Note: the PDK is modified. The flow below ran on IHP SG13G2 with a modified .lib file, in which the cells' delays, pin capacitances and power were randomly rescaled. The results are therefore not those of the original IHP SG13G2. The other PDK files (.lef, .gds, wire RC) are unchanged.

[config.mk]
export PLATFORM = ihp-sg13g2
export DESIGN_NAME = div_ctrl
export DESIGN_NICKNAME = d
export VERILOG_FILES = /design/src/rtl/div_ctrl.sv
export SDC_FILE = /design/constraint.sdc
export NUM_CORES = 1
export LEC_CHECK = 0
export BUFFER_PORTS_ARGS = -buffer_cell sg13g2_buf_4
export CORE_MARGIN = 17
export CORE_UTILIZATION = 50
export DETAILED_ROUTE_END_ITERATION = 10
export LIB_FILES = /design/modified/sg13g2_stdcell_typ_1p20V_25C.lib
export MAX_ROUTING_LAYER = Metal4
export PLACE_DENSITY = 0.68
export SLEW_MARGIN = 20
export SYNTH_ARGS = -nofsm -noshare
export SYNTH_HDL_FRONTEND = slang
export SYNTH_SLANG_ARGS = --single-unit
export TNS_END_PERCENT = 20
[constraint.sdc]
create_clock -name clk -period 9.05 [get_ports clk]
set_input_delay 0.4525 -clock clk [delete_from_list [all_inputs] [get_ports clk]]
set_output_delay 0.4525 -clock clk [all_outputs]
set_load 0.05 [all_outputs]
[src/rtl/div_ctrl.sv]
`default_nettype none
// ============================================================================
// Module   : div_ctrl
// Purpose  : Multi-cycle division sequencer for the EX stage. Runs a 32-step
//            radix-2 restoring division for DIV/DIVU and holds a stall
//            request until the 64-bit {remainder, quotient} result is ready.
//            A pipeline flush (annul_i) cancels an in-flight operation.
// Ports    : clk        - system clock, rising edge
//            rst        - asynchronous active-high reset
//            start_i    - division request, held by EX until ready_o
//            signed_i   - 1 = DIV (two's complement), 0 = DIVU
//            opdata1_i  - dividend (sampled in IDLE only)
//            opdata2_i  - divisor  (sampled in IDLE only)
//            annul_i    - cancel the in-flight operation
//            stallreq_o - stall request to the pipeline controller
//            result_o   - {remainder[63:32], quotient[31:0]}
//            ready_o    - result_o is valid
// Revision : 1.0 - initial release
// ============================================================================
module div_ctrl (
   input  logic        clk,
   input  logic        rst,
   input  logic        start_i,
   input  logic        signed_i,
   input  logic [31:0] opdata1_i,
   input  logic [31:0] opdata2_i,
   input  logic        annul_i,
   output logic        stallreq_o,
   output logic [63:0] result_o,
   output logic        ready_o
);

   typedef enum logic [1:0] {
      S_IDLE    = 2'd0,
      S_BY_ZERO = 2'd1,
      S_ON      = 2'd2,
      S_END     = 2'd3
   } state_t;

   localparam logic [5:0] c_LAST_STEP = 6'd31;

   state_t      r_state;
   logic [5:0]  r_cnt;
   logic [64:0] r_w;        // {partial remainder, dividend/quotient}
   logic [31:0] r_divisor;  // |divisor|
   logic        r_negq;
   logic        r_negr;
   logic [63:0] r_result;
   logic        r_ready;

   logic [31:0] w_abs1;
   logic [31:0] w_abs2;
   logic [64:0] w_shift;
   logic [33:0] w_trial;
   logic [64:0] w_step;
   logic [31:0] w_rem;
   logic [31:0] w_quo;
   logic [63:0] w_final;

   // Magnitudes are only taken for signed operations.
   assign w_abs1 = (signed_i && opdata1_i[31]) ? (~opdata1_i + 32'd1) : opdata1_i;
   assign w_abs2 = (signed_i && opdata2_i[31]) ? (~opdata2_i + 32'd1) : opdata2_i;

   // One restoring step: shift left, trial subtract, set the quotient LSB.
   // The partial remainder is always below the divisor, so bit 64 of r_w
   // stays zero and serves as the sign-extension bit of the 34-bit trial.
   assign w_shift = {r_w[63:0], 1'b0};
   assign w_trial = r_w[64:31] - {2'b00, r_divisor};
   assign w_step  = w_trial[33] ? w_shift : {w_trial[32:0], r_w[30:0], 1'b1};

   assign w_rem   = w_step[63:32];
   assign w_quo   = w_step[31:0];
   assign w_final = {r_negr ? (~w_rem + 32'd1) : w_rem,
                     r_negq ? (~w_quo + 32'd1) : w_quo};

   always_ff @(posedge clk or posedge rst) begin
      if (rst) begin
         r_state   <= S_IDLE;
         r_cnt     <= 6'd0;
         r_w       <= 65'd0;
         r_divisor <= 32'd0;
         r_negq    <= 1'b0;
         r_negr    <= 1'b0;
         r_result  <= 64'd0;
         r_ready   <= 1'b0;
      end else begin
         case (r_state)
            S_IDLE: begin
               // annul_i outranks start_i here.
               if (!annul_i && start_i) begin
                  if (opdata2_i == 32'd0) begin
                     r_state <= S_BY_ZERO;
                  end else begin
                     r_divisor <= w_abs2;
                     r_w       <= {33'd0, w_abs1};
                     r_cnt     <= 6'd0;
                     r_negq    <= signed_i & (opdata1_i[31] ^ opdata2_i[31]);
                     r_negr    <= signed_i & opdata1_i[31];
                     r_state   <= S_ON;
                  end
               end
            end

            S_BY_ZERO: begin
               if (annul_i) begin
                  r_state  <= S_IDLE;
                  r_cnt    <= 6'd0;
                  r_result <= 64'd0;
                  r_ready  <= 1'b0;
               end else begin
                  r_result <= 64'd0;
                  r_ready  <= 1'b1;
                  r_state  <= S_END;
               end
            end

            S_ON: begin
               if (annul_i) begin
                  r_state  <= S_IDLE;
                  r_cnt    <= 6'd0;
                  r_result <= 64'd0;
                  r_ready  <= 1'b0;
               end else begin
                  r_w   <= w_step;
                  r_cnt <= r_cnt + 6'd1;
                  if (r_cnt == c_LAST_STEP) begin
                     r_result <= w_final;
                     r_ready  <= 1'b1;
                     r_state  <= S_END;
                  end
               end
            end

            S_END: begin
               // Result is held for as long as EX keeps start_i asserted.
               if (annul_i || !start_i) begin
                  r_state  <= S_IDLE;
                  r_cnt    <= 6'd0;
                  r_result <= 64'd0;
                  r_ready  <= 1'b0;
               end
            end

            default: begin
               r_state <= S_IDLE;
            end
         endcase
      end
   end

   assign stallreq_o = start_i & ~r_ready & ~annul_i;
   assign result_o   = r_result;
   assign ready_o    = r_ready;

endmodule
`default_nettype wire

[ihp-sg13g2_excerpts/config.mk]
# Some lines of ihp-sg13g2/config.mk
# The design's config.mk overrides what is set with ?=.
export DONT_USE_CELLS += \
sg13g2_lgcp_1 \
sg13g2_sighold \
sg13g2_slgcp_1 \
sg13g2_dfrbp_2
export MIN_ROUTING_LAYER    ?= Metal2
export MAX_ROUTING_LAYER    ?= Metal5
[ihp-sg13g2_excerpts/tech.lef]
# Some lines of ihp-sg13g2/lef/sg13g2_tech.lef
LAYER Metal2
  TYPE ROUTING ;
  DIRECTION VERTICAL ;
  PITCH 0.48 ;
  WIDTH 0.20 ;
END Metal2
LAYER Metal3
  TYPE ROUTING ;
  DIRECTION HORIZONTAL ;
  PITCH 0.42 ;
  WIDTH 0.20 ;
END Metal3
LAYER Metal4
  TYPE ROUTING ;
  DIRECTION VERTICAL ;
  PITCH 0.48 ;
  WIDTH 0.20 ;
END Metal4
LAYER Metal5
  TYPE ROUTING ;
  DIRECTION HORIZONTAL ;
  PITCH 0.42 ;
  WIDTH 0.20 ;
END Metal5
# Some lines of ihp-sg13g2/lef/sg13g2_stdcell.lef
SITE CoreSite
  CLASS CORE ;
  SIZE 0.48 BY 3.78 ;
END CoreSite
[ihp-sg13g2_excerpts/setRC.tcl]
# Some lines of ihp-sg13g2/setRC.tcl
# Resistance in kohm and capacitance in pF, per um of wire. Final timing uses extracted values instead.
set_layer_rc -layer Metal2 -resistance 2.53519E-03 -capacitance 1.69121E-04
set_layer_rc -layer Metal3 -resistance 1.54329E-03 -capacitance 1.82832E-04
set_layer_rc -layer Metal4 -resistance 6.31424E-04 -capacitance 1.66454E-04
set_layer_rc -layer Metal5 -resistance 6.84051E-04 -capacitance 8.57431E-05
set_wire_rc -signal -resistance 2.07259E-03 -capacitance 1.73072E-04
set_wire_rc -clock -resistance 2.48603E-03 -capacitance 1.44812E-04
[ihp-sg13g2_excerpts/modified/cells.lib]
/* modified .lib (not the original values) */
/* Excerpt of the modified library that the flow read. Cells: for some kinds of gate, the type with
   the most instances after synthesis of the first run. It also covers part of the worst setup path
   after synthesis of the first run. Delay tables are given for some arcs of that path, cut to the
   rows and columns near its slews and loads. Where several tables fit an arc's edges, the slowest
   sets its delay; tables that set no delay on this path are left out. Further tables are examples,
   with their first few index points only. Other cells, attributes and tables are omitted. */
/* /design/modified/sg13g2_stdcell_typ_1p20V_25C.lib (modified) */
library (sg13g2_stdcell_typ_1p20V_25C) {
  delay_model : table_lookup;
  capacitive_load_unit (1,pf);
  leakage_power_unit : "1pW";
  time_unit : "1ns";
  voltage_unit : "1V";
  nom_voltage : 1.2;
  power_lut_template (POWER_7x7ds1) {
    variable_1 : input_transition_time;
    variable_2 : total_output_net_capacitance;
  }
  lu_table_template (TIMING_DELAY_7x7ds1) {
    variable_1 : input_net_transition;
    variable_2 : total_output_net_capacitance;
  }
  power_lut_template (passive_POWER_7x1ds1) {
    variable_1 : input_transition_time;
  }
  cell (sg13g2_a21oi_1) {
    area : 9.072;
    cell_leakage_power : 88.1473;
    pin (Y) {
      direction : "output";
      function : "!((A1*A2)+B1)";
      max_capacitance : 0.3;
    }
    pin (A1) {
      direction : "input";
      capacitance : 0.0036167;
      rise_capacitance : 0.0035831;
      fall_capacitance : 0.0036503;
    }
    pin (A2) {
      direction : "input";
      capacitance : 0.00365939;
      rise_capacitance : 0.00371498;
      fall_capacitance : 0.00360379;
    }
    pin (B1) {
      direction : "input";
      capacitance : 0.00345395;
      rise_capacitance : 0.00353856;
      fall_capacitance : 0.00336935;
    }
  }
  cell (sg13g2_a221oi_1) {
    area : 14.5152;
    pin (Y) {
      direction : "output";
      function : "!((A1*A2)+(B1*B2)+C1)";
      max_capacitance : 0.3;
      timing () {
        related_pin : "A2";
        timing_sense : negative_unate;
        timing_type : combinational;
        when : "(A1 * !B1 * !B2 * !C1)";
        cell_fall (TIMING_DELAY_7x7ds1) {
          index_1 ("0.0186, 0.0966");
          index_2 ("0.001, 0.0234, 0.039");
          values ( \
            "0.0756276, 0.212782, 0.302556", \
            "0.121099, 0.263946, 0.354063" \
          );
        }
      }
    }
    pin (A1) {
      direction : "input";
      capacitance : 0.00355986;
      rise_capacitance : 0.0035295;
      fall_capacitance : 0.00359022;
    }
    pin (A2) {
      direction : "input";
      capacitance : 0.00360296;
      rise_capacitance : 0.00366091;
      fall_capacitance : 0.00354503;
    }
    pin (B1) {
      direction : "input";
      capacitance : 0.00350944;
      rise_capacitance : 0.00349945;
      fall_capacitance : 0.00351942;
    }
    pin (B2) {
      direction : "input";
      capacitance : 0.00362471;
      rise_capacitance : 0.0037023;
      fall_capacitance : 0.00354713;
    }
    pin (C1) {
      direction : "input";
      capacitance : 0.00342708;
      rise_capacitance : 0.00352004;
      fall_capacitance : 0.00333412;
    }
  }
  cell (sg13g2_and2_1) {
    area : 9.072;
    cell_leakage_power : 110.088;
    pin (X) {
      direction : "output";
      function : "(A*B)";
      max_capacitance : 0.3;
    }
    pin (A) {
      direction : "input";
      capacitance : 0.00330533;
      rise_capacitance : 0.00330768;
      fall_capacitance : 0.00330296;
    }
    pin (B) {
      direction : "input";
      capacitance : 0.00329696;
      rise_capacitance : 0.00336635;
      fall_capacitance : 0.00322756;
    }
  }
  cell (sg13g2_and3_1) {
    area : 12.7008;
    pin (X) {
      direction : "output";
      function : "(A*B*C)";
      max_capacitance : 0.3;
      timing () {
        related_pin : "A";
        timing_sense : positive_unate;
        timing_type : combinational;
        cell_rise (TIMING_DELAY_7x7ds1) {
          index_1 ("0.0966, 0.174, 0.3294");
          index_2 ("0.001, 0.0234");
          values ( \
            "0.17038, 0.276945", \
            "0.202789, 0.311503", \
            "0.249836, 0.361792" \
          );
        }
      }
    }
    pin (A) {
      direction : "input";
      capacitance : 0.00329644;
      rise_capacitance : 0.00328718;
      fall_capacitance : 0.00330568;
    }
    pin (B) {
      direction : "input";
      capacitance : 0.00326873;
      rise_capacitance : 0.00332349;
      fall_capacitance : 0.00321398;
    }
    pin (C) {
      direction : "input";
      capacitance : 0.00327922;
      rise_capacitance : 0.00334959;
      fall_capacitance : 0.00320886;
    }
  }
  cell (sg13g2_buf_1) {
    area : 7.2576;
    cell_leakage_power : 93.7694;
    pin (X) {
      direction : "output";
      function : "A";
      max_capacitance : 0.3;
    }
    pin (A) {
      direction : "input";
      capacitance : 0.00294241;
      rise_capacitance : 0.00298055;
      fall_capacitance : 0.00290427;
    }
  }
  cell (sg13g2_buf_2) {
    area : 9.072;
    pin (X) {
      direction : "output";
      function : "A";
      max_capacitance : 0.6;
      timing () {
        related_pin : "A";
        timing_sense : positive_unate;
        timing_type : combinational;
        cell_fall (TIMING_DELAY_7x7ds1) {
          index_1 ("0.0966, 0.174, 0.3294");
          index_2 ("0.001, 0.0468, 0.078");
          values ( \
            "0.0905157, 0.148939, 0.181696", \
            "0.112699, 0.172894, 0.205793", \
            "0.143996, 0.208615, 0.241461" \
          );
        }
      }
    }
    pin (A) {
      direction : "input";
      capacitance : 0.00340504;
      rise_capacitance : 0.0034619;
      fall_capacitance : 0.00334818;
    }
  }
  cell (sg13g2_dfrbpq_1) {
    area : 48.9888;
    cell_leakage_power : 311.415;
    pin (Q) {
      direction : "output";
      function : "IQ";
      max_capacitance : 0.3;
      timing () {
        related_pin : "CLK";
        timing_sense : non_unate;
        timing_type : rising_edge;
        cell_rise (TIMING_DELAY_7x7ds1) {
          index_1 ("0.0186, 0.0966");
          index_2 ("0.0234, 0.039, 0.0648");
          values ( \
            "0.248143, 0.296657, 0.377151", \
            "0.290866, 0.33951, 0.419604" \
          );
        }
      }
    }
    pin (CLK) {
      direction : "input";
      capacitance : 0.00268659;
      rise_capacitance : 0.00288027;
      fall_capacitance : 0.00246063;
      internal_power () {
        rise_power (passive_POWER_7x1ds1) {
          index_1 ("0.0186, 0.0966");
          values ( \
            "0.0125934, 0.012153" \
          );
        }
      }
    }
    pin (D) {
      direction : "input";
      capacitance : 0.00137703;
      rise_capacitance : 0.00136724;
      fall_capacitance : 0.00138683;
    }
    pin (RESET_B) {
      direction : "input";
      capacitance : 0.00493406;
      rise_capacitance : 0.00494369;
      fall_capacitance : 0.00492603;
    }
    ff (IQ,IQN) {
      clear : "RESET_B'";
      clocked_on : "CLK";
      next_state : "D";
    }
  }
  cell (sg13g2_inv_1) {
    area : 5.4432;
    cell_leakage_power : 56.7029;
    pin (Y) {
      direction : "output";
      function : "!(A)";
      max_capacitance : 0.3;
      timing () {
        related_pin : "A";
        timing_sense : negative_unate;
        timing_type : combinational;
        cell_rise (TIMING_DELAY_7x7ds1) {
          index_1 ("0.0186, 0.0966, 0.174");
          index_2 ("0.001, 0.0234");
          values ( \
            "0.0341374, 0.140929", \
            "0.0661234, 0.211449", \
            "0.0821024, 0.26731" \
          );
        }
      }
    }
    pin (A) {
      direction : "input";
      capacitance : 0.00372769;
      rise_capacitance : 0.00379496;
      fall_capacitance : 0.00366042;
    }
  }
  cell (sg13g2_mux2_1) {
    area : 18.144;
    cell_leakage_power : 115.779;
    pin (X) {
      direction : "output";
      function : "(!S*A0)+(S*A1)";
      max_capacitance : 0.3;
      timing () {
        related_pin : "S";
        timing_sense : negative_unate;
        timing_type : combinational;
        when : "(A0 * !A1)";
        cell_rise (TIMING_DELAY_7x7ds1) {
          index_1 ("0.174, 0.3294");
          index_2 ("0.001, 0.0234");
          values ( \
            "0.250968, 0.353562", \
            "0.294473, 0.397161" \
          );
        }
      }
    }
    pin (A0) {
      direction : "input";
      capacitance : 0.00269713;
      rise_capacitance : 0.00273832;
      fall_capacitance : 0.00265594;
    }
    pin (A1) {
      direction : "input";
      capacitance : 0.00279807;
      rise_capacitance : 0.00283909;
      fall_capacitance : 0.00275705;
    }
    pin (S) {
      direction : "input";
      capacitance : 0.0048988;
      rise_capacitance : 0.00494369;
      fall_capacitance : 0.00485391;
    }
  }
  cell (sg13g2_nand2_1) {
    area : 7.2576;
    cell_leakage_power : 64.184;
    pin (Y) {
      direction : "output";
      function : "!(A*B)";
      max_capacitance : 0.3;
      internal_power () {
        related_pin : "B";
        rise_power (POWER_7x7ds1) {
          index_1 ("0.0186, 0.0966");
          index_2 ("0.001, 0.0234");
          values ( \
            "0.00397057, 0.00427089", \
            "0.00366005, 0.0039938" \
          );
        }
      }
    }
    pin (A) {
      direction : "input";
      capacitance : 0.0024819;
      rise_capacitance : 0.00251777;
      fall_capacitance : 0.00244603;
    }
    pin (B) {
      direction : "input";
      capacitance : 0.00256118;
      rise_capacitance : 0.00266259;
      fall_capacitance : 0.00245977;
    }
  }
  cell (sg13g2_nand2_2) {
    area : 10.8864;
    pin (Y) {
      direction : "output";
      function : "!(A*B)";
      max_capacitance : 0.6;
      timing () {
        related_pin : "A";
        timing_sense : negative_unate;
        timing_type : combinational;
        cell_fall (TIMING_DELAY_7x7ds1) {
          index_1 ("0.0186, 0.0966, 0.174");
          index_2 ("0.001, 0.0468");
          values ( \
            "0.0444144, 0.205579", \
            "0.0778627, 0.271816", \
            "0.096735, 0.329349" \
          );
        }
      }
    }
    pin (A) {
      direction : "input";
      capacitance : 0.00480879;
      rise_capacitance : 0.00488843;
      fall_capacitance : 0.00472917;
    }
    pin (B) {
      direction : "input";
      capacitance : 0.00491329;
      rise_capacitance : 0.00511899;
      fall_capacitance : 0.0047076;
    }
  }
  cell (sg13g2_nor2_1) {
    area : 7.2576;
    cell_leakage_power : 69.6557;
    pin (Y) {
      direction : "output";
      function : "!(A+B)";
      max_capacitance : 0.3;
    }
    pin (A) {
      direction : "input";
      capacitance : 0.00325353;
      rise_capacitance : 0.00322303;
      fall_capacitance : 0.00328402;
    }
    pin (B) {
      direction : "input";
      capacitance : 0.00312339;
      rise_capacitance : 0.00320226;
      fall_capacitance : 0.00304451;
    }
  }
  cell (sg13g2_nor4_2) {
    area : 21.7728;
    pin (Y) {
      direction : "output";
      function : "!(A+B+C+D)";
      max_capacitance : 0.6;
      timing () {
        related_pin : "B";
        timing_sense : negative_unate;
        timing_type : combinational;
        cell_rise (TIMING_DELAY_7x7ds1) {
          index_1 ("0.174, 0.3294, 0.6408");
          index_2 ("0.001, 0.0468");
          values ( \
            "0.210563, 0.609382", \
            "0.24287, 0.666558", \
            "0.28185, 0.768287" \
          );
        }
      }
    }
    pin (A) {
      direction : "input";
      capacitance : 0.006162;
      rise_capacitance : 0.00609081;
      fall_capacitance : 0.00623318;
    }
    pin (B) {
      direction : "input";
      capacitance : 0.00611736;
      rise_capacitance : 0.0060988;
      fall_capacitance : 0.00613592;
    }
    pin (C) {
      direction : "input";
      capacitance : 0.0060691;
      rise_capacitance : 0.00609916;
      fall_capacitance : 0.00603905;
    }
    pin (D) {
      direction : "input";
      capacitance : 0.00592135;
      rise_capacitance : 0.00611899;
      fall_capacitance : 0.00572371;
    }
  }
  cell (sg13g2_o21ai_1) {
    area : 9.072;
    cell_leakage_power : 60.7872;
    pin (Y) {
      direction : "output";
      function : "!((A1+A2)*B1)";
      max_capacitance : 0.3;
      timing () {
        related_pin : "A1";
        timing_sense : negative_unate;
        timing_type : combinational;
        cell_rise (TIMING_DELAY_7x7ds1) {
          index_1 ("0.0186, 0.0966");
          index_2 ("0.001, 0.0234, 0.039");
          values ( \
            "0.0721888, 0.241517, 0.357463", \
            "0.102976, 0.276515, 0.392766" \
          );
        }
      }
      internal_power () {
        related_pin : "B1";
        rise_power (POWER_7x7ds1) {
          index_1 ("0.0186, 0.0966, 0.174");
          index_2 ("0.001, 0.0234, 0.039");
          values ( \
            "0.00238207, 0.00310443, 0.00309371", \
            "0.00216635, 0.00277245, 0.00282726", \
            "0.00237491, 0.00256898, 0.00276077" \
          );
        }
      }
    }
    pin (A1) {
      direction : "input";
      capacitance : 0.0030344;
      rise_capacitance : 0.00311776;
      fall_capacitance : 0.00295103;
    }
    pin (A2) {
      direction : "input";
      capacitance : 0.00300654;
      rise_capacitance : 0.00317479;
      fall_capacitance : 0.00283829;
    }
    pin (B1) {
      direction : "input";
      capacitance : 0.00288867;
      rise_capacitance : 0.00296966;
      fall_capacitance : 0.00280768;
    }
  }
  cell (sg13g2_or2_1) {
    area : 9.072;
    cell_leakage_power : 108.001;
    pin (X) {
      direction : "output";
      function : "(A+B)";
      max_capacitance : 0.3;
    }
    pin (A) {
      direction : "input";
      capacitance : 0.00219719;
      rise_capacitance : 0.00218878;
      fall_capacitance : 0.00220559;
    }
    pin (B) {
      direction : "input";
      capacitance : 0.00204444;
      rise_capacitance : 0.00209057;
      fall_capacitance : 0.00199829;
    }
  }
  cell (sg13g2_or4_1) {
    area : 14.5152;
    pin (X) {
      direction : "output";
      function : "(A+B+C+D)";
      max_capacitance : 0.3;
      timing () {
        related_pin : "A";
        timing_sense : positive_unate;
        timing_type : combinational;
        cell_fall (TIMING_DELAY_7x7ds1) {
          index_1 ("0.0186, 0.0966");
          index_2 ("0.001, 0.0234");
          values ( \
            "0.214274, 0.314286", \
            "0.244386, 0.344374" \
          );
        }
      }
    }
    pin (A) {
      direction : "input";
      capacitance : 0.00230319;
      rise_capacitance : 0.00231491;
      fall_capacitance : 0.00229147;
    }
    pin (B) {
      direction : "input";
      capacitance : 0.00222246;
      rise_capacitance : 0.0022537;
      fall_capacitance : 0.00219123;
    }
    pin (C) {
      direction : "input";
      capacitance : 0.00219331;
      rise_capacitance : 0.00223868;
      fall_capacitance : 0.00214794;
    }
    pin (D) {
      direction : "input";
      capacitance : 0.00212024;
      rise_capacitance : 0.00221305;
      fall_capacitance : 0.00202743;
    }
  }
  cell (sg13g2_xnor2_1) {
    area : 14.5152;
    cell_leakage_power : 181.133;
    pin (Y) {
      direction : "output";
      function : "!(A^B)";
      max_capacitance : 0.3;
      timing () {
        related_pin : "B";
        timing_sense : non_unate;
        timing_type : combinational;
        cell_fall (TIMING_DELAY_7x7ds1) {
          index_1 ("0.3294, 0.6408");
          index_2 ("0.001, 0.0234");
          values ( \
            "0.13585, 0.335398", \
            "0.167146, 0.439687" \
          );
        }
      }
    }
    pin (A) {
      direction : "input";
      capacitance : 0.00730833;
      rise_capacitance : 0.00735147;
      fall_capacitance : 0.00726518;
    }
    pin (B) {
      direction : "input";
      capacitance : 0.0066148;
      rise_capacitance : 0.00664249;
      fall_capacitance : 0.00658711;
    }
  }
}
Results with the modified .lib:
* The excerpt's cells in the synthesized netlist of the first run *
cells by type
  cell              count  area (sq um)
  o21ai_1           226    2050.3
  nand2_1           217    1574.9
  dfrbpq_1          172    8426.1
  nor2_1            146    1059.6
  xnor2_1           104    1509.6
  a21oi_1           104    943.5
  buf_1             85     616.9
  inv_1             77     419.1
  or2_1             21     190.5
  a221oi_1          19     275.8
  and2_1            19     172.4
  or4_1             15     217.7
  buf_2             13     117.9
  mux2_1            10     181.4
  and3_1            7      88.9
  nor4_2            2      43.5
  nand2_2           1      10.9
  other types (19)  349    3983.6
  total             1587   21882.6

* Cell delays on the worst setup path before layout of the first run *
No wires, ideal clock.

launch
  path kind = flip-flop to flip-flop
  launch clock arrival = 0.0000 ns

arcs
  cell      timing arc  edge in and out  slew at the input (ns)  load (pF)  arc delay (ns)
  dfrbpq_1  CLK to Q    rise to rise     0.0000                  0.0248     0.2422
  nand2b_1  A_N to Y    rise to rise     0.1216                  0.0054     0.1682
  nand4_1   C to Y      rise to fall     0.0734                  0.0029     0.1801
  buf_1     A to X      fall to fall     0.1257                  0.0145     0.1186
  or4_1     A to X      fall to fall     0.0522                  0.0029     0.2357
  buf_1     A to X      fall to fall     0.0482                  0.0181     0.1002
  nor3_2    C to Y      fall to rise     0.0602                  0.0063     0.1176
  and3_1    A to X      rise to rise     0.1176                  0.0074     0.2100
  a221oi_1  A2 to Y     rise to fall     0.0812                  0.0056     0.1416
  buf_2     A to X      fall to fall     0.1319                  0.0355     0.1453
  nor4_1    A to Y      fall to rise     0.0631                  0.0133     0.3931
  xnor2_1   B to Y      rise to fall     0.4011                  0.0138     0.2664
  nor4_1    B to Y      fall to rise     0.1769                  0.0027     0.2470
  nand4_1   C to Y      rise to fall     0.1768                  0.0092     0.3087
  nor4_2    B to Y      fall to rise     0.2340                  0.0211     0.4019
  nand4_1   C to Y      rise to fall     0.3622                  0.0097     0.3790
  mux2_1    S to X      fall to rise     0.2746                  0.0049     0.2970
  nand2_2   A to Y      rise to fall     0.0602                  0.0014     0.0638

end of the path
  arrival = 4.0161 ns
  required time = 8.9063 ns
  path slack = 4.8902 ns

Results with the modified .lib:
==> summary.log, run 1 <==
INFO  clock_tree     cts_max_path_buffers=3
INFO  pwr            pwr_dens=164.7nW/um2
INFO  outcome        failed_checks=max-fanout violations
INFO  sta            min_period=5.650ns
INFO  clock_tree     clock_transition_at_path_regs=0.03ns
INFO  die            core_region_area=42620um2
INFO  synthesis      synthDistinctLibCells=36
INFO  pwr            clkPwrFrac=21.6%
INFO  finish         final_common_cell=o21ai_1
INFO  critical_path  arrival=5.90ns
INFO  clock_tree     cts_setup_buffers=0
INFO  synthesis      count_of_warnings_emitted_by_yosys=1
INFO  global_route   global_route.overflow_total=0
INFO  critical_path  critPathMaxFanout=8
INFO  pwr            switching_power_as_a_share_of_total_power=30.82%
INFO  critical_path  timing.critical_path.from_type=flip-flop
INFO  pwr            finalPower=4.191mW
INFO  global_route   first_global_vias=11880
INFO  finish         sequential_cell_area=8426um2
INFO  synthesis      mappedNetlistArea=21880um2
INFO  finish         design_area=25450um2
INFO  finish         final.fill_count=2326
INFO  finish         antenna_diode_count=0
INFO  synthesis      seq_area_frac_synth=38.51%
INFO  critical_path  timing.critical_path.slowest_cell_delay=0.69ns
INFO  clock_tree     clock_sink_count=172
INFO  clock_tree     number_of_buffers_inserted_by_hold_repair_at_cts=0
INFO  sta            post-route-period-util=62.43%
INFO  die            die_h=243.2um
INFO  critical_path  critical_path.cell_chain=buf_1 > nand2b_1 > nand3_1 > a221oi_1 > o21ai_1 > a221oi_1 > a21oi_2 > or3_1 > a221oi_1 > and4_1 > nand4_1 > nor4_2 > nand4_1 > mux2_1 > nand2_2
INFO  drt            detail_route.iter0.violations=651
INFO  pwr            netSwitchingPower=1.292mW
INFO  clock_tree     clock_tree_from_tritoncts=built
INFO  drt            wl=46530um
INFO  sta            fmaxAchievable=177.0MHz
INFO  global_route   grt_antenna_before_repair=0
INFO  job            cap_viol_max_count=0
INFO  drt            vias=11240
INFO  drt            antenna_violating_nets_left=0
INFO  drt            dr_wl_metal3=24780um
INFO  critical_path  r2r-start=r_divisor[16]$_DFFE_PP0P_
INFO  synthesis      synth_ff_type=dfrbpq_1
INFO  sta            worst_slew_slack_as_a_fraction_of_its_limit=70.53%
INFO  sta            fanout_violations=1
INFO  synthesis      synth_seq_cells=172
INFO  die            well_tap_count=0
INFO  die            count_of_boundary_i_o_pins=135
INFO  sta            finalHoldViolCount=0
INFO  drt            metal2_length=21090um
INFO  placed_design  placement.io_buffers=134
INFO  critical_path  worst_setup_path_end_kind=flip-flop
INFO  placed_design  place_hpwl=37430um
INFO  drt            post-route-drc-count=0
INFO  drt            viasPerCell=6.255
INFO  synthesis      postSynthCellCount=1587
INFO  sta            grt_setup_unrepaired=false
INFO  die            die_x=243.2um
INFO  global_route   grtUsageTotal=14.46%
INFO  outcome        outcome=finished with violations
INFO  sta            clock-skew-final=0.01444ns
INFO  clock_tree     insertion_delay=0.39ns
INFO  clock_tree     cts.htree.levels=5
INFO  sta            worst-slew-pin-transition=0.7389ns
INFO  finish         multi_input_gate_area=12190um2
INFO  finish         final_cell_mix=o21ai_1, nand2_1, dfrbpq_1
INFO  clock_tree     postCtsResizedCells=0
INFO  critical_path  cp.required=9.30ns
INFO  die            floorplan.die_area=59150um2
INFO  global_route   grt_max_degree=17
INFO  die            rows=54
INFO  placed_design  gp_congestion=0.6651
INFO  finish         area_delta_synth_final=16.28%
INFO  critical_path  critical_path.startpoint=r_divisor[16]$_DFFE_PP0P_
INFO  pwr            leakage=912.0nW
INFO  pwr            power.combinational.fraction=37.9%
INFO  synthesis      post_synthesis_average_cell_area=13.79um2
INFO  clock_tree     root_buffer=buf_8
INFO  pwr            internal-power=2.899mW
INFO  min_path       holdCritPathClass=in -> reg
INFO  critical_path  critPathSlowestCell=a221oi_1
INFO  clock_tree     numCtsBuffers=49
INFO  finish         final_layout_size_suffix_gt1_share=11.02%
INFO  critical_path  worst_path_most_repeated_cell=a221oi_1
INFO  synthesis      synthesis.nets=1656
INFO  pwr            vdd.ir_drop.worst=8.033mV
INFO  drt            wl_metal4=658um
INFO  placed_design  detailed_place.area=23850um2
INFO  global_route   grt_pass1_wl=74040um
INFO  critical_path  setup.worst_path.class=reg -> reg
INFO  sta            final_setup_violations=0
INFO  min_path       hold_path.startpoint=annul_i
INFO  finish         layout.nets=1856
INFO  pwr            p_seq_share=40.4%
INFO  drt            first_pass_drt_iterations=4
INFO  sta            setup_total_negative_slack=0ns
INFO  drt            drt-wirelength-per-cell=25.89um
INFO  sta            slew_violations=0
INFO  die            initial_core_utilization=51.35%
[worst paths after layout]
| check | end | slack [ns] | cells past startpoint |
|---|---|---|---|
| hold / removal | r_state[0]$_DFFE_PP0P_ | 0.25 | 2 |
| min in group asynchronous | r_divisor[10]$_DFFE_PP0P_ | 0.55 | 2 |
| setup / recovery | result_o[59]$_DFFE_PP0P_ | 3.40 | 15 |
| hold reg to reg | r_cnt[2]$_DFFE_PP0P_ | 0.32 | 1 |
| max in group asynchronous | result_o[60]$_DFFE_PP0P_ | 7.34 | 8 |
| setup reg to reg | result_o[59]$_DFFE_PP0P_ | 3.40 | 15 |
[sequential cells by signal, summed over array words and instances (netlist names)]
signal     flops
r_negr         1
r_w           65
result_o      64
r_divisor     32
r_negq         1
r_state        2
r_cnt          6
ready_o        1
[cells in the mapped netlist (4+ instances only)]
master    number  area, um2
nand2b_1      41      372.0
buf_4          6      87.09
or4_1         15      217.7
and2_1        19      172.4
a21o_1        14      177.8
nand4_1       17      185.1
or2_1         21      190.5
a21oi_1      104      943.5
nor2b_1       37      335.7
nand3b_1      10      127.0
mux2_1        10      181.4
or3_1          7      88.91
nor2_1       146       1060
xnor2_1      104       1510
xor2_1        76       1103
o21ai_1      226       2050
nand2b_2       4      58.06
buf_2         13      117.9
buf_1         85      616.9
nand3_1       29      263.1
nor4_1        30      326.6
nor3_1        37      335.7
and4_1        10      145.2
nor3_2         4      65.32
a221oi_1      19      275.8
nand2_1      217       1575
dfrbpq_1     172       8426
and3_1         7      88.91
inv_1         77      419.1
a22oi_1       22      238.7
[metrics by stage]
| stage | utilization [%] | worst slack [ns] | hold WS [ns] | std cells |
|---|---|---|---|---|
| after global placement | 55.97 | 3.695 | 0.3169 | 1736 |
| after detailed placement | 55.97 | 3.459 | 0.3199 | 1736 |
| after CTS | 59.70 | 3.498 | 0.2388 | 1797 |
| final | 59.70 | 3.400 | 0.2533 | 1797 |
| after global routing | 59.70 | 2.767 | 0.2159 | 1797 |
| after floorplan | - | 3.591 | 0.3002 | 1587 |
[per-layer routing]
layer   global-route usage [%]  vias to the layer above  share of wire, %
Metal5                       -                        -                 0
Metal2                   21.47                     5173                45
Metal4                 0.01469                        0               1.4
Metal3                   20.36                      166                53
Metal1                       -                     5902                 -
[layout make-up]
class                   instances  area share (%)
repair buffers                254           11.07
multi-input cells            1233           47.92
clock buffers                  61           6.254
inverters                      77           1.647
flip-flops and latches        172           33.11
[power groups by stage]
stage	Sequential (mW)	Combinational (mW)	Clock (mW)
after CTS	1.69	1.58	0.913
after global routing	1.72	1.73	0.948
after floorplan	1.79	1.10	0
after detailed placement	1.70	1.58	0
after global placement	1.70	1.55	0
final	1.69	1.59	0.907
[logic make-up after synthesis]
family / after synthesis / synth area share [%]
buffers and inverters: 182 / 5.779
DFF: 172 / 38.51
muxes: 10 / 0.8292
AOI/OAI and AO/OA: 386 / 16.91
and+or+nand+nor: 657 / 26.04
xor gates and xnor gates: 180 / 11.94
[critical path, delay by kind of cell, from the launching register on]
kind                   cells  cell delay (ns)
and+or+nand+nor            8             2.67
muxes                      1             0.32
AOI/OAI and AO/OA          5             2.17
DFF                        1             0.22
buffers and inverters      1             0.14
No activity file was read; power rests on OpenSTA's default activity.
==> run 2: changes to the inputs <==
--- a/config.mk
+++ b/config.mk
@@ -11,7 +11,7 @@
 export DETAILED_ROUTE_END_ITERATION = 10
 export LIB_FILES = /design/modified/sg13g2_stdcell_typ_1p20V_25C.lib
 export MAX_ROUTING_LAYER = Metal4
-export PLACE_DENSITY = 0.68
+export PLACE_DENSITY = 0.71
 export SLEW_MARGIN = 20
 export SYNTH_ARGS = -nofsm -noshare
 export SYNTH_HDL_FRONTEND = slang
==> constraint.sdc (replaced) <==
create_clock -name clk -period 4.56 [get_ports clk]
set_input_delay 0.228 -clock clk [delete_from_list [all_inputs] [get_ports clk]]
set_output_delay 0.228 -clock clk [all_outputs]
set_load 0.05 [all_outputs]
Results with the modified .lib:
==> run 2 against run 1 <==
  * Register-to-register slack worse by 3.2 ns
  * Via count up 2.7%
  * Largest power group unchanged
  * Critical path type unchanged
  * Largest cell class unchanged
  * Worst hold slack got worse by 0.18 ns
  * Non-clock buffer count grew 46
  * The run still ends with max-fanout violations unresolved
  * Critical endpoint is now result_o[63]$_DFFE_PP0P_
  * Sequential cell count is the same
  * Highest routed layer unchanged
  * Die area unchanged
  * Power increased by 100%
  * Utilization rose by 1.0 points
  * Fmax rose by 31%
  * Sequential power up 98%
==> summary.log, run 2 (synthesized netlist as in run 1, its figures left out) <==
INFO  die            die_h=243.2um [unchanged]
INFO  drt            vias=11550 [+2.7%]
INFO  die            die_x=243.2um [unchanged]
INFO  critical_path  worst_path_most_repeated_cell=buf_1
INFO  pwr            netSwitchingPower=2.612mW [+100%]
INFO  job            cap_viol_max_count=0 [unchanged]
INFO  critical_path  arrival=4.54ns [-1.36 ns]
INFO  sta            worst_slew_slack_as_a_fraction_of_its_limit=71.24% [+0.71 points]
INFO  global_route   grtUsageTotal=14.63% [+0.16 points]
INFO  sta            fmaxAchievable=231.7MHz [+31%]
INFO  pwr            internal-power=5.829mW [+100%]
INFO  placed_design  placement.io_buffers=134 [unchanged]
INFO  global_route   global_route.overflow_total=0 [unchanged]
INFO  pwr            switching_power_as_a_share_of_total_power=30.94% [+0.13 points]
INFO  drt            wl_metal4=1468um [+120%]
INFO  critical_path  timing.critical_path.from_type=flip-flop
INFO  placed_design  gp_congestion=0.7107 [+6.9%]
INFO  sta            post-route-period-util=94.65% [+32 points]
INFO  pwr            leakage=893.9nW [-2.0%]
INFO  drt            drt-wirelength-per-cell=25.84um [-0.20%]
INFO  critical_path  critPathSlowestCell=dfrbpq_1
INFO  die            count_of_boundary_i_o_pins=135 [unchanged]
INFO  clock_tree     insertion_delay=0.39ns [about the same]
INFO  finish         area_delta_synth_final=18.24%
INFO  global_route   grt_max_degree=17 [unchanged]
INFO  sta            fanout_violations=1 [unchanged]
INFO  sta            clock-skew-final=0.02081ns [+0.006366 ns]
INFO  global_route   grt_pass1_wl=74400um [+0.50%]
INFO  sta            worst-slew-pin-transition=0.7210ns [-0.01788 ns]
INFO  clock_tree     cts_max_path_buffers=3 [unchanged]
INFO  min_path       holdPathStages=3 [+1]
INFO  drt            dr_wl_metal3=22300um [-10%]
INFO  finish         design_area=25880um2 [+1.7%]
INFO  finish         instances_no_fill=1843 [+2.6%]
INFO  critical_path  ff2ff_path_depth=19 [+4]
INFO  pwr            vdd.ir_drop.worst=7.699mV [-4.2%]
INFO  drt            first_pass_drt_iterations=5 [+1]
INFO  outcome        outcome=finished with violations
INFO  critical_path  cp.required=4.78ns [-4.52 ns]
INFO  drt            detail_route.iter0.violations=812 [+25%]
INFO  die            well_tap_count=0 [unchanged]
INFO  clock_tree     cts.htree.levels=5 [unchanged]
INFO  drt            post-route-drc-count=0 [unchanged]
INFO  clock_tree     clock_tree_from_tritoncts=built
INFO  min_path       holdCritPathClass=in -> reg
INFO  finish         layout.nets=1902 [+2.5%]
INFO  placed_design  detailed_place.area=24100um2 [+1.0%]
INFO  critical_path  worst_setup_path_end_kind=flip-flop
INFO  finish         final_common_cell=o21ai_1
INFO  drt            viasPerCell=6.265 [+0.16%]
INFO  pwr            power.combinational.fraction=38.9% [+1.0 points]
INFO  finish         max_flop_register=r_w
INFO  pwr            clkPwrFrac=21.4% [-0.2 points]
INFO  clock_tree     clock_transition_at_path_regs=0.03ns [about the same]
INFO  drt            wl=47630um [+2.4%]
INFO  die            rows=54 [unchanged]
INFO  sta            min_period=4.316ns [-1.334 ns]
INFO  pwr            pwr_dens=326.3nW/um2 [+98%]
INFO  die            initial_core_utilization=51.35% [unchanged]
INFO  drt            metal2_length=23860um [+13%]
INFO  sta            post_route_setup_slack=0.2440ns [-3.156 ns]
INFO  finish         final_layout_size_suffix_gt1_share=11.88% [+0.86 points]
INFO  sta            final_setup_violations=0 [unchanged]
INFO  placed_design  detailedPlace.worstSlack=-0.1878ns [-3.647 ns]
INFO  global_route   first_global_vias=11680 [-1.7%]
INFO  outcome        failed_checks=max-fanout violations
INFO  drt            antenna_violating_nets_left=0 [unchanged]
INFO  critical_path  critical_path.cell_chain=xnor2_1 > nand4_1 > or4_1 > nor3_2 > and3_1 > a221oi_1 > buf_1 > buf_1 > nor4_1 > buf_1 > xnor2_1 > nor4_1 > nand4_1 > buf_1 > nor4_2 > buf_2 > nand3_1 > nand3_1 > nand4_1
INFO  placed_design  placed_cells_incl_taps=1768 [+1.8%]
INFO  critical_path  critPathMaxFanout=8 [unchanged]
INFO  drt            top_layer=Metal4
INFO  finish         fin_util=60.71% [+1.0 points]
INFO  die            floorplan.die_area=59150um2 [unchanged]
INFO  clock_tree     root_buffer=buf_8
INFO  placed_design  place_hpwl=38230um [+2.1%]
INFO  pwr            p_seq_share=39.7% [-0.7 points]
INFO  clock_tree     clock_sink_count=172 [unchanged]
INFO  global_route   grt_antenna_before_repair=0 [unchanged]
INFO  sta            slew_violations=0 [unchanged]
INFO  sta            finalHoldViolCount=0 [unchanged]
INFO  critical_path  setup.worst_path.class=reg -> reg
INFO  finish         final_cell_mix=o21ai_1, nand2_1, dfrbpq_1
INFO  critical_path  timing.critical_path.slowest_cell_delay=0.34ns [-0.35 ns]
INFO  clock_tree     numCtsBuffers=49 [unchanged]
INFO  finish         antenna_diode_count=0 [unchanged]
INFO  finish         largest_register_ffs=65 [unchanged]
INFO  die            core_region_area=42620um2 [unchanged]
-- run 2: cell count changes in the layout (fill, tap and decap cells not counted), moves of 2 or more --
cell / delta
nor4_1: -3
nor4_2: +3
buf_2: +8
buf_1: +36
a21oi_1: -2
nor2b_2: +4
a21oi_2: +2
nor2b_1: -4
-- run 2: through the flow --
stage	setup TNS, ns	hold slack, ns	power [mW]
final	0	0.07623	8.443
after global routing	-0.6293	0.04886	8.833
after CTS	0	0.01498	8.397
after detailed placement	-1.026	0.3344	6.573
after global placement	-0.4225	0.3158	6.523
after floorplan	0	0.3002	5.708
-- run 2: layout make-up --
type / count / area, um2
clock buffer: 61 / 1591
sequential: 172 / 8426
inverter: 77 / 420.9
multi-input combinational: 1233 / 12260
fill: 2287 / 16750
timing repair buffer: 300 / 3181
-- run 2: routing by layer --
layer	GRT usage, %	vias to the layer above
Metal2	24.56	5262
Metal1	-	6003
Metal3	18.22	282
Metal5	-	-
Metal4	0.1542	0
-- run 2: worst max-delay path: cells and delay by family (launching register included) --
| family | cells | cell delay [ns] |
|---|---|---|
| AND/OR/NAND/NOR | 11 | 2.60 |
| buffers and inverters | 5 | 0.65 |
| XOR/XNOR | 2 | 0.37 |
| flip-flops | 1 | 0.34 |
| AO/OA/AOI/OAI | 1 | 0.18 |
-- run 2: path summary, 6_finish.rpt --
| path | start | endpoint | slack [ns] |
|---|---|---|---|
| worst max register to register | r_w[46]$_DFFE_PP0P_ | result_o[63]$_DFFE_PP0P_ | 0.24 |
| max in group asynchronous | rst | result_o[32]$_DFFE_PP0P_ | 3.16 |
| worst min register to register | result_o[50]$_DFFE_PP0P_ | result_o[50]$_DFFE_PP0P_ | 0.34 |
| worst min-delay path | opdata2_i[31] | r_divisor[31]$_DFFE_PP0P_ | 0.08 |
| min in group asynchronous | rst | result_o[59]$_DFFE_PP0P_ | 0.25 |
| worst max-delay path | r_w[46]$_DFFE_PP0P_ | result_o[63]$_DFFE_PP0P_ | 0.24 |
-- run 2: power groups by stage --
stage	Combinational (mW)	Clock (mW)	Sequential, mW
after floorplan	2.18	0	3.53
after global placement	3.16	0	3.36
after detailed placement	3.21	0	3.36
after CTS	3.23	1.82	3.35
after global routing	3.55	1.89	3.40
final	3.29	1.81	3.35
-- run 2: repair_timing --
item / in CTS / in global routing
cloned: 0 / 0
setup buffers: 2 / 11
endpoints found under the hold margin: 0 / 1
gates resized for setup: 3 / 8
setup endpoints to repair: 20 / 45
pin swaps: 4 / 11
hold buffers: 0 / 1
==> run 3: changes to the inputs <==
--- a/config.mk
+++ b/config.mk
@@ -11,7 +11,7 @@
 export DETAILED_ROUTE_END_ITERATION = 10
 export LIB_FILES = /design/modified/sg13g2_stdcell_typ_1p20V_25C.lib
 export MAX_ROUTING_LAYER = Metal4
-export PLACE_DENSITY = 0.71
+export PLACE_DENSITY = 0.68
 export SLEW_MARGIN = 20
 export SYNTH_ARGS = -nofsm -noshare
 export SYNTH_HDL_FRONTEND = slang
==> constraint.sdc (replaced) <==
create_clock -name clk -period 5.33 [get_ports clk]
set_input_delay 0.2665 -clock clk [delete_from_list [all_inputs] [get_ports clk]]
set_output_delay 0.2665 -clock clk [all_outputs]
set_load 0.05 [all_outputs]
Results with the modified .lib:
==> run 3 against run 2 <==
  * The flow still finishes with violations (max-fanout violations)
  * Sequential power fell by 14%
  * Clock power down 15%
  * Wire length fell by 1.8%
  * Register-to-register slack better by 0.14 ns
  * Final area fell by 1.1%
  * Final cell count down 1.4%
  * Critical path type unchanged
  * Critical endpoint is now result_o[59]$_DFFE_PP0P_
  * Largest power group unchanged
==> summary.log, run 3 (synthesized netlist as in run 1, its figures left out) <==
INFO  sta            fmaxAchievable=202.1MHz [-13%]
INFO  critical_path  ff2ff_path_depth=15 [-4]
INFO  finish         area_delta_synth_final=17.00%
INFO  sta            worst_slew_slack_as_a_fraction_of_its_limit=74.68% [+3.4 points]
INFO  clock_tree     postCtsResizedCells=0 [-3]
INFO  clock_tree     cts.htree.levels=5 [unchanged]
INFO  drt            post-route-drc-count=0 [unchanged]
INFO  drt            detail_route.iter0.violations=533 [-34%]
INFO  sta            clock-skew-final=0.007274ns [-0.01353 ns]
INFO  die            well_tap_count=0 [unchanged]
INFO  finish         largest_register_ffs=65 [unchanged]
INFO  global_route   grt_pass1_wl=74360um [about the same]
INFO  clock_tree     number_of_buffers_inserted_by_hold_repair_at_cts=0 [unchanged]
INFO  pwr            leakage=904.5nW [+1.2%]
INFO  critical_path  r2r-start=r_divisor[6]$_DFFE_PP0P_
INFO  clock_tree     root_buffer=buf_8
INFO  finish         layout.nets=1877 [-1.3%]
INFO  drt            first_pass_drt_iterations=5 [unchanged]
INFO  finish         antenna_diode_count=0 [unchanged]
INFO  sta            post-route-period-util=92.82% [-1.8 points]
INFO  min_path       hold_path.startpoint=annul_i
INFO  drt            wl=46790um [-1.8%]
INFO  critical_path  arrival=5.18ns [+0.64 ns]
INFO  sta            fanout_violations=1 [unchanged]
INFO  die            floorplan.die_area=59150um2 [unchanged]
INFO  clock_tree     clock_tree_from_tritoncts=built
INFO  drt            vias=11350 [-1.7%]
INFO  die            core_region_area=42620um2 [unchanged]
INFO  outcome        failed_checks=max-fanout violations
INFO  placed_design  detailedPlace.worstSlack=0.3156ns [+0.5034 ns]
INFO  global_route   global_route.overflow_total=0 [unchanged]
INFO  sta            worst_hold_slack=0.06452ns [-0.01172 ns]
INFO  finish         final_common_cell=o21ai_1
INFO  outcome        outcome=finished with violations
INFO  critical_path  r2r_setup_slack=0.38ns [+0.14 ns]
INFO  drt            viasPerCell=6.245 [-0.33%]
INFO  placed_design  place_hpwl=37640um [-1.5%]
INFO  clock_tree     numCtsBuffers=49 [unchanged]
INFO  sta            post_route_setup_slack=0.3827ns [+0.1387 ns]
INFO  global_route   grtUsageTotal=14.50% [-0.13 points]
INFO  global_route   first_global_vias=11800 [+1.0%]
INFO  die            count_of_boundary_i_o_pins=135 [unchanged]
INFO  clock_tree     cts_setup_buffers=0 [-2]
INFO  finish         final_layout_size_suffix_gt1_share=11.06% [-0.83 points]
INFO  min_path       holdCritPathClass=in -> reg
INFO  finish         max_flop_register=r_w
INFO  finish         multi_input_gate_area=12190um2 [-0.52%]
INFO  critical_path  worst_setup_path_end_kind=flip-flop
INFO  placed_design  detailed_place.area=24010um2 [-0.38%]
INFO  sta            slew_violations=0 [unchanged]
INFO  sta            grt_setup_unrepaired=false
INFO  die            rows=54 [unchanged]
INFO  global_route   grt_antenna_before_repair=0 [unchanged]
INFO  clock_tree     clock_sink_count=172 [unchanged]
INFO  min_path       holdPathStages=2 [-1]
INFO  sta            finalHoldViolCount=0 [unchanged]
INFO  job            cap_viol_max_count=0 [unchanged]
INFO  critical_path  critPathSlowestCell=a221oi_1
INFO  pwr            finalPower=7.180mW [-15%]
INFO  critical_path  critical-path-top-delay-family=simple AND/OR/NAND/NOR gates
INFO  critical_path  setup.worst_path.class=reg -> reg
INFO  die            die_x=243.2um [unchanged]
INFO  critical_path  critical_path.cell_chain=nor2b_1 > nor3_2 > nor4_1 > nor3_1 > buf_1 > o21ai_1 > nand4_1 > a21oi_1 > nor3_1 > a221oi_1 > nand3_1 > nor4_2 > nand4_1 > mux2_1 > nand2_2
INFO  critical_path  timing.critical_path.from_type=flip-flop
INFO  pwr            vdd.ir_drop.worst=4.533mV [-41%]
INFO  critical_path  critPathMaxFanout=7 [-1]
INFO  finish         final_cell_mix=o21ai_1, nand2_1, dfrbpq_1
INFO  clock_tree     insertion_delay=0.38ns [about the same]
INFO  placed_design  placement.io_buffers=134 [unchanged]
INFO  finish         fin_util=60.07% [-0.64 points]
INFO  placed_design  gp_congestion=0.6573 [-7.5%]
INFO  die            initial_core_utilization=51.35% [unchanged]
INFO  sta            setup_total_negative_slack=0ns [unchanged]
INFO  drt            antenna_violating_nets_left=0 [unchanged]
INFO  clock_tree     cts_max_path_buffers=3 [unchanged]
INFO  min_path       hold_end=r_state[0]$_DFFE_PP0P_
INFO  finish         design_area=25600um2 [-1.1%]
INFO  pwr            pwr_dens=280.4nW/um2 [-14%]
INFO  finish         final.fill_count=2325 [+1.7%]
INFO  global_route   grt_max_degree=17 [unchanged]
INFO  drt            drt-wirelength-per-cell=25.74um [-0.41%]
INFO  clock_tree     clock_transition_at_path_regs=0.03ns [about the same]
INFO  finish         instances_no_fill=1818 [-1.4%]
INFO  critical_path  timing.critical_path.slowest_cell_delay=0.52ns [+0.18 ns]
INFO  critical_path  critical_path.n_buffers_inverters=1 [-4]
INFO  placed_design  placed_cells_incl_taps=1757 [-0.62%]
INFO  sta            final_setup_violations=0 [unchanged]
INFO  die            die_h=243.2um [unchanged]
INFO  critical_path  cp.required=5.57ns [+0.79 ns]
INFO  critical_path  crit-reg2reg-capture=result_o[59]$_DFFE_PP0P_
INFO  sta            worst-slew-pin-transition=0.6349ns [-0.08618 ns]
INFO  finish         sequential_cell_area=8426um2 [unchanged]
INFO  sta            min_period=4.947ns [+0.6313 ns]
## run 3: power breakdown
part	total (mW)	internal, mW	switching [mW]
logic	2.76	1.31	1.45
registers	2.87	2.58	0.295
clock network	1.54	1.07	0.479
total	7.18	4.96	2.22
## run 3: routing by layer
metal | up-vias | global-route usage, % | wire, um
Metal4 | 0 | 0 | 949
Metal3 | 190 | 19.91 | 24490
Metal1 | 5946 | - | -
Metal5 | - | - | 0
Metal2 | 5217 | 22.17 | 21350
## run 3: cell type report
| class | count | area share, % |
|---|---|---|
| multi-input combinational | 1233 | 47.62 |
| sequential | 172 | 32.91 |
| timing repair buffer | 275 | 11.62 |
| clock buffer | 61 | 6.215 |
| inverter | 77 | 1.637 |
## run 3: how the worst max path moves through the flow
stage,end,slack [ns],depth (start not counted),from
floorplan,r_cnt[0]$_DFFE_PP0P_,0.06,1,rst
global placement,r_divisor[5]$_DFFE_PP0P_,0.47,18,opdata2_i[0]
detailed placement,r_divisor[5]$_DFFE_PP0P_,0.32,18,opdata2_i[0]
CTS,result_o[59]$_DFFE_PP0P_,0.48,16,r_w[46]$_DFFE_PP0P_
global route,result_o[59]$_DFFE_PP0P_,0.001,16,r_divisor[16]$_DFFE_PP0P_
finish,result_o[59]$_DFFE_PP0P_,0.38,15,r_divisor[6]$_DFFE_PP0P_
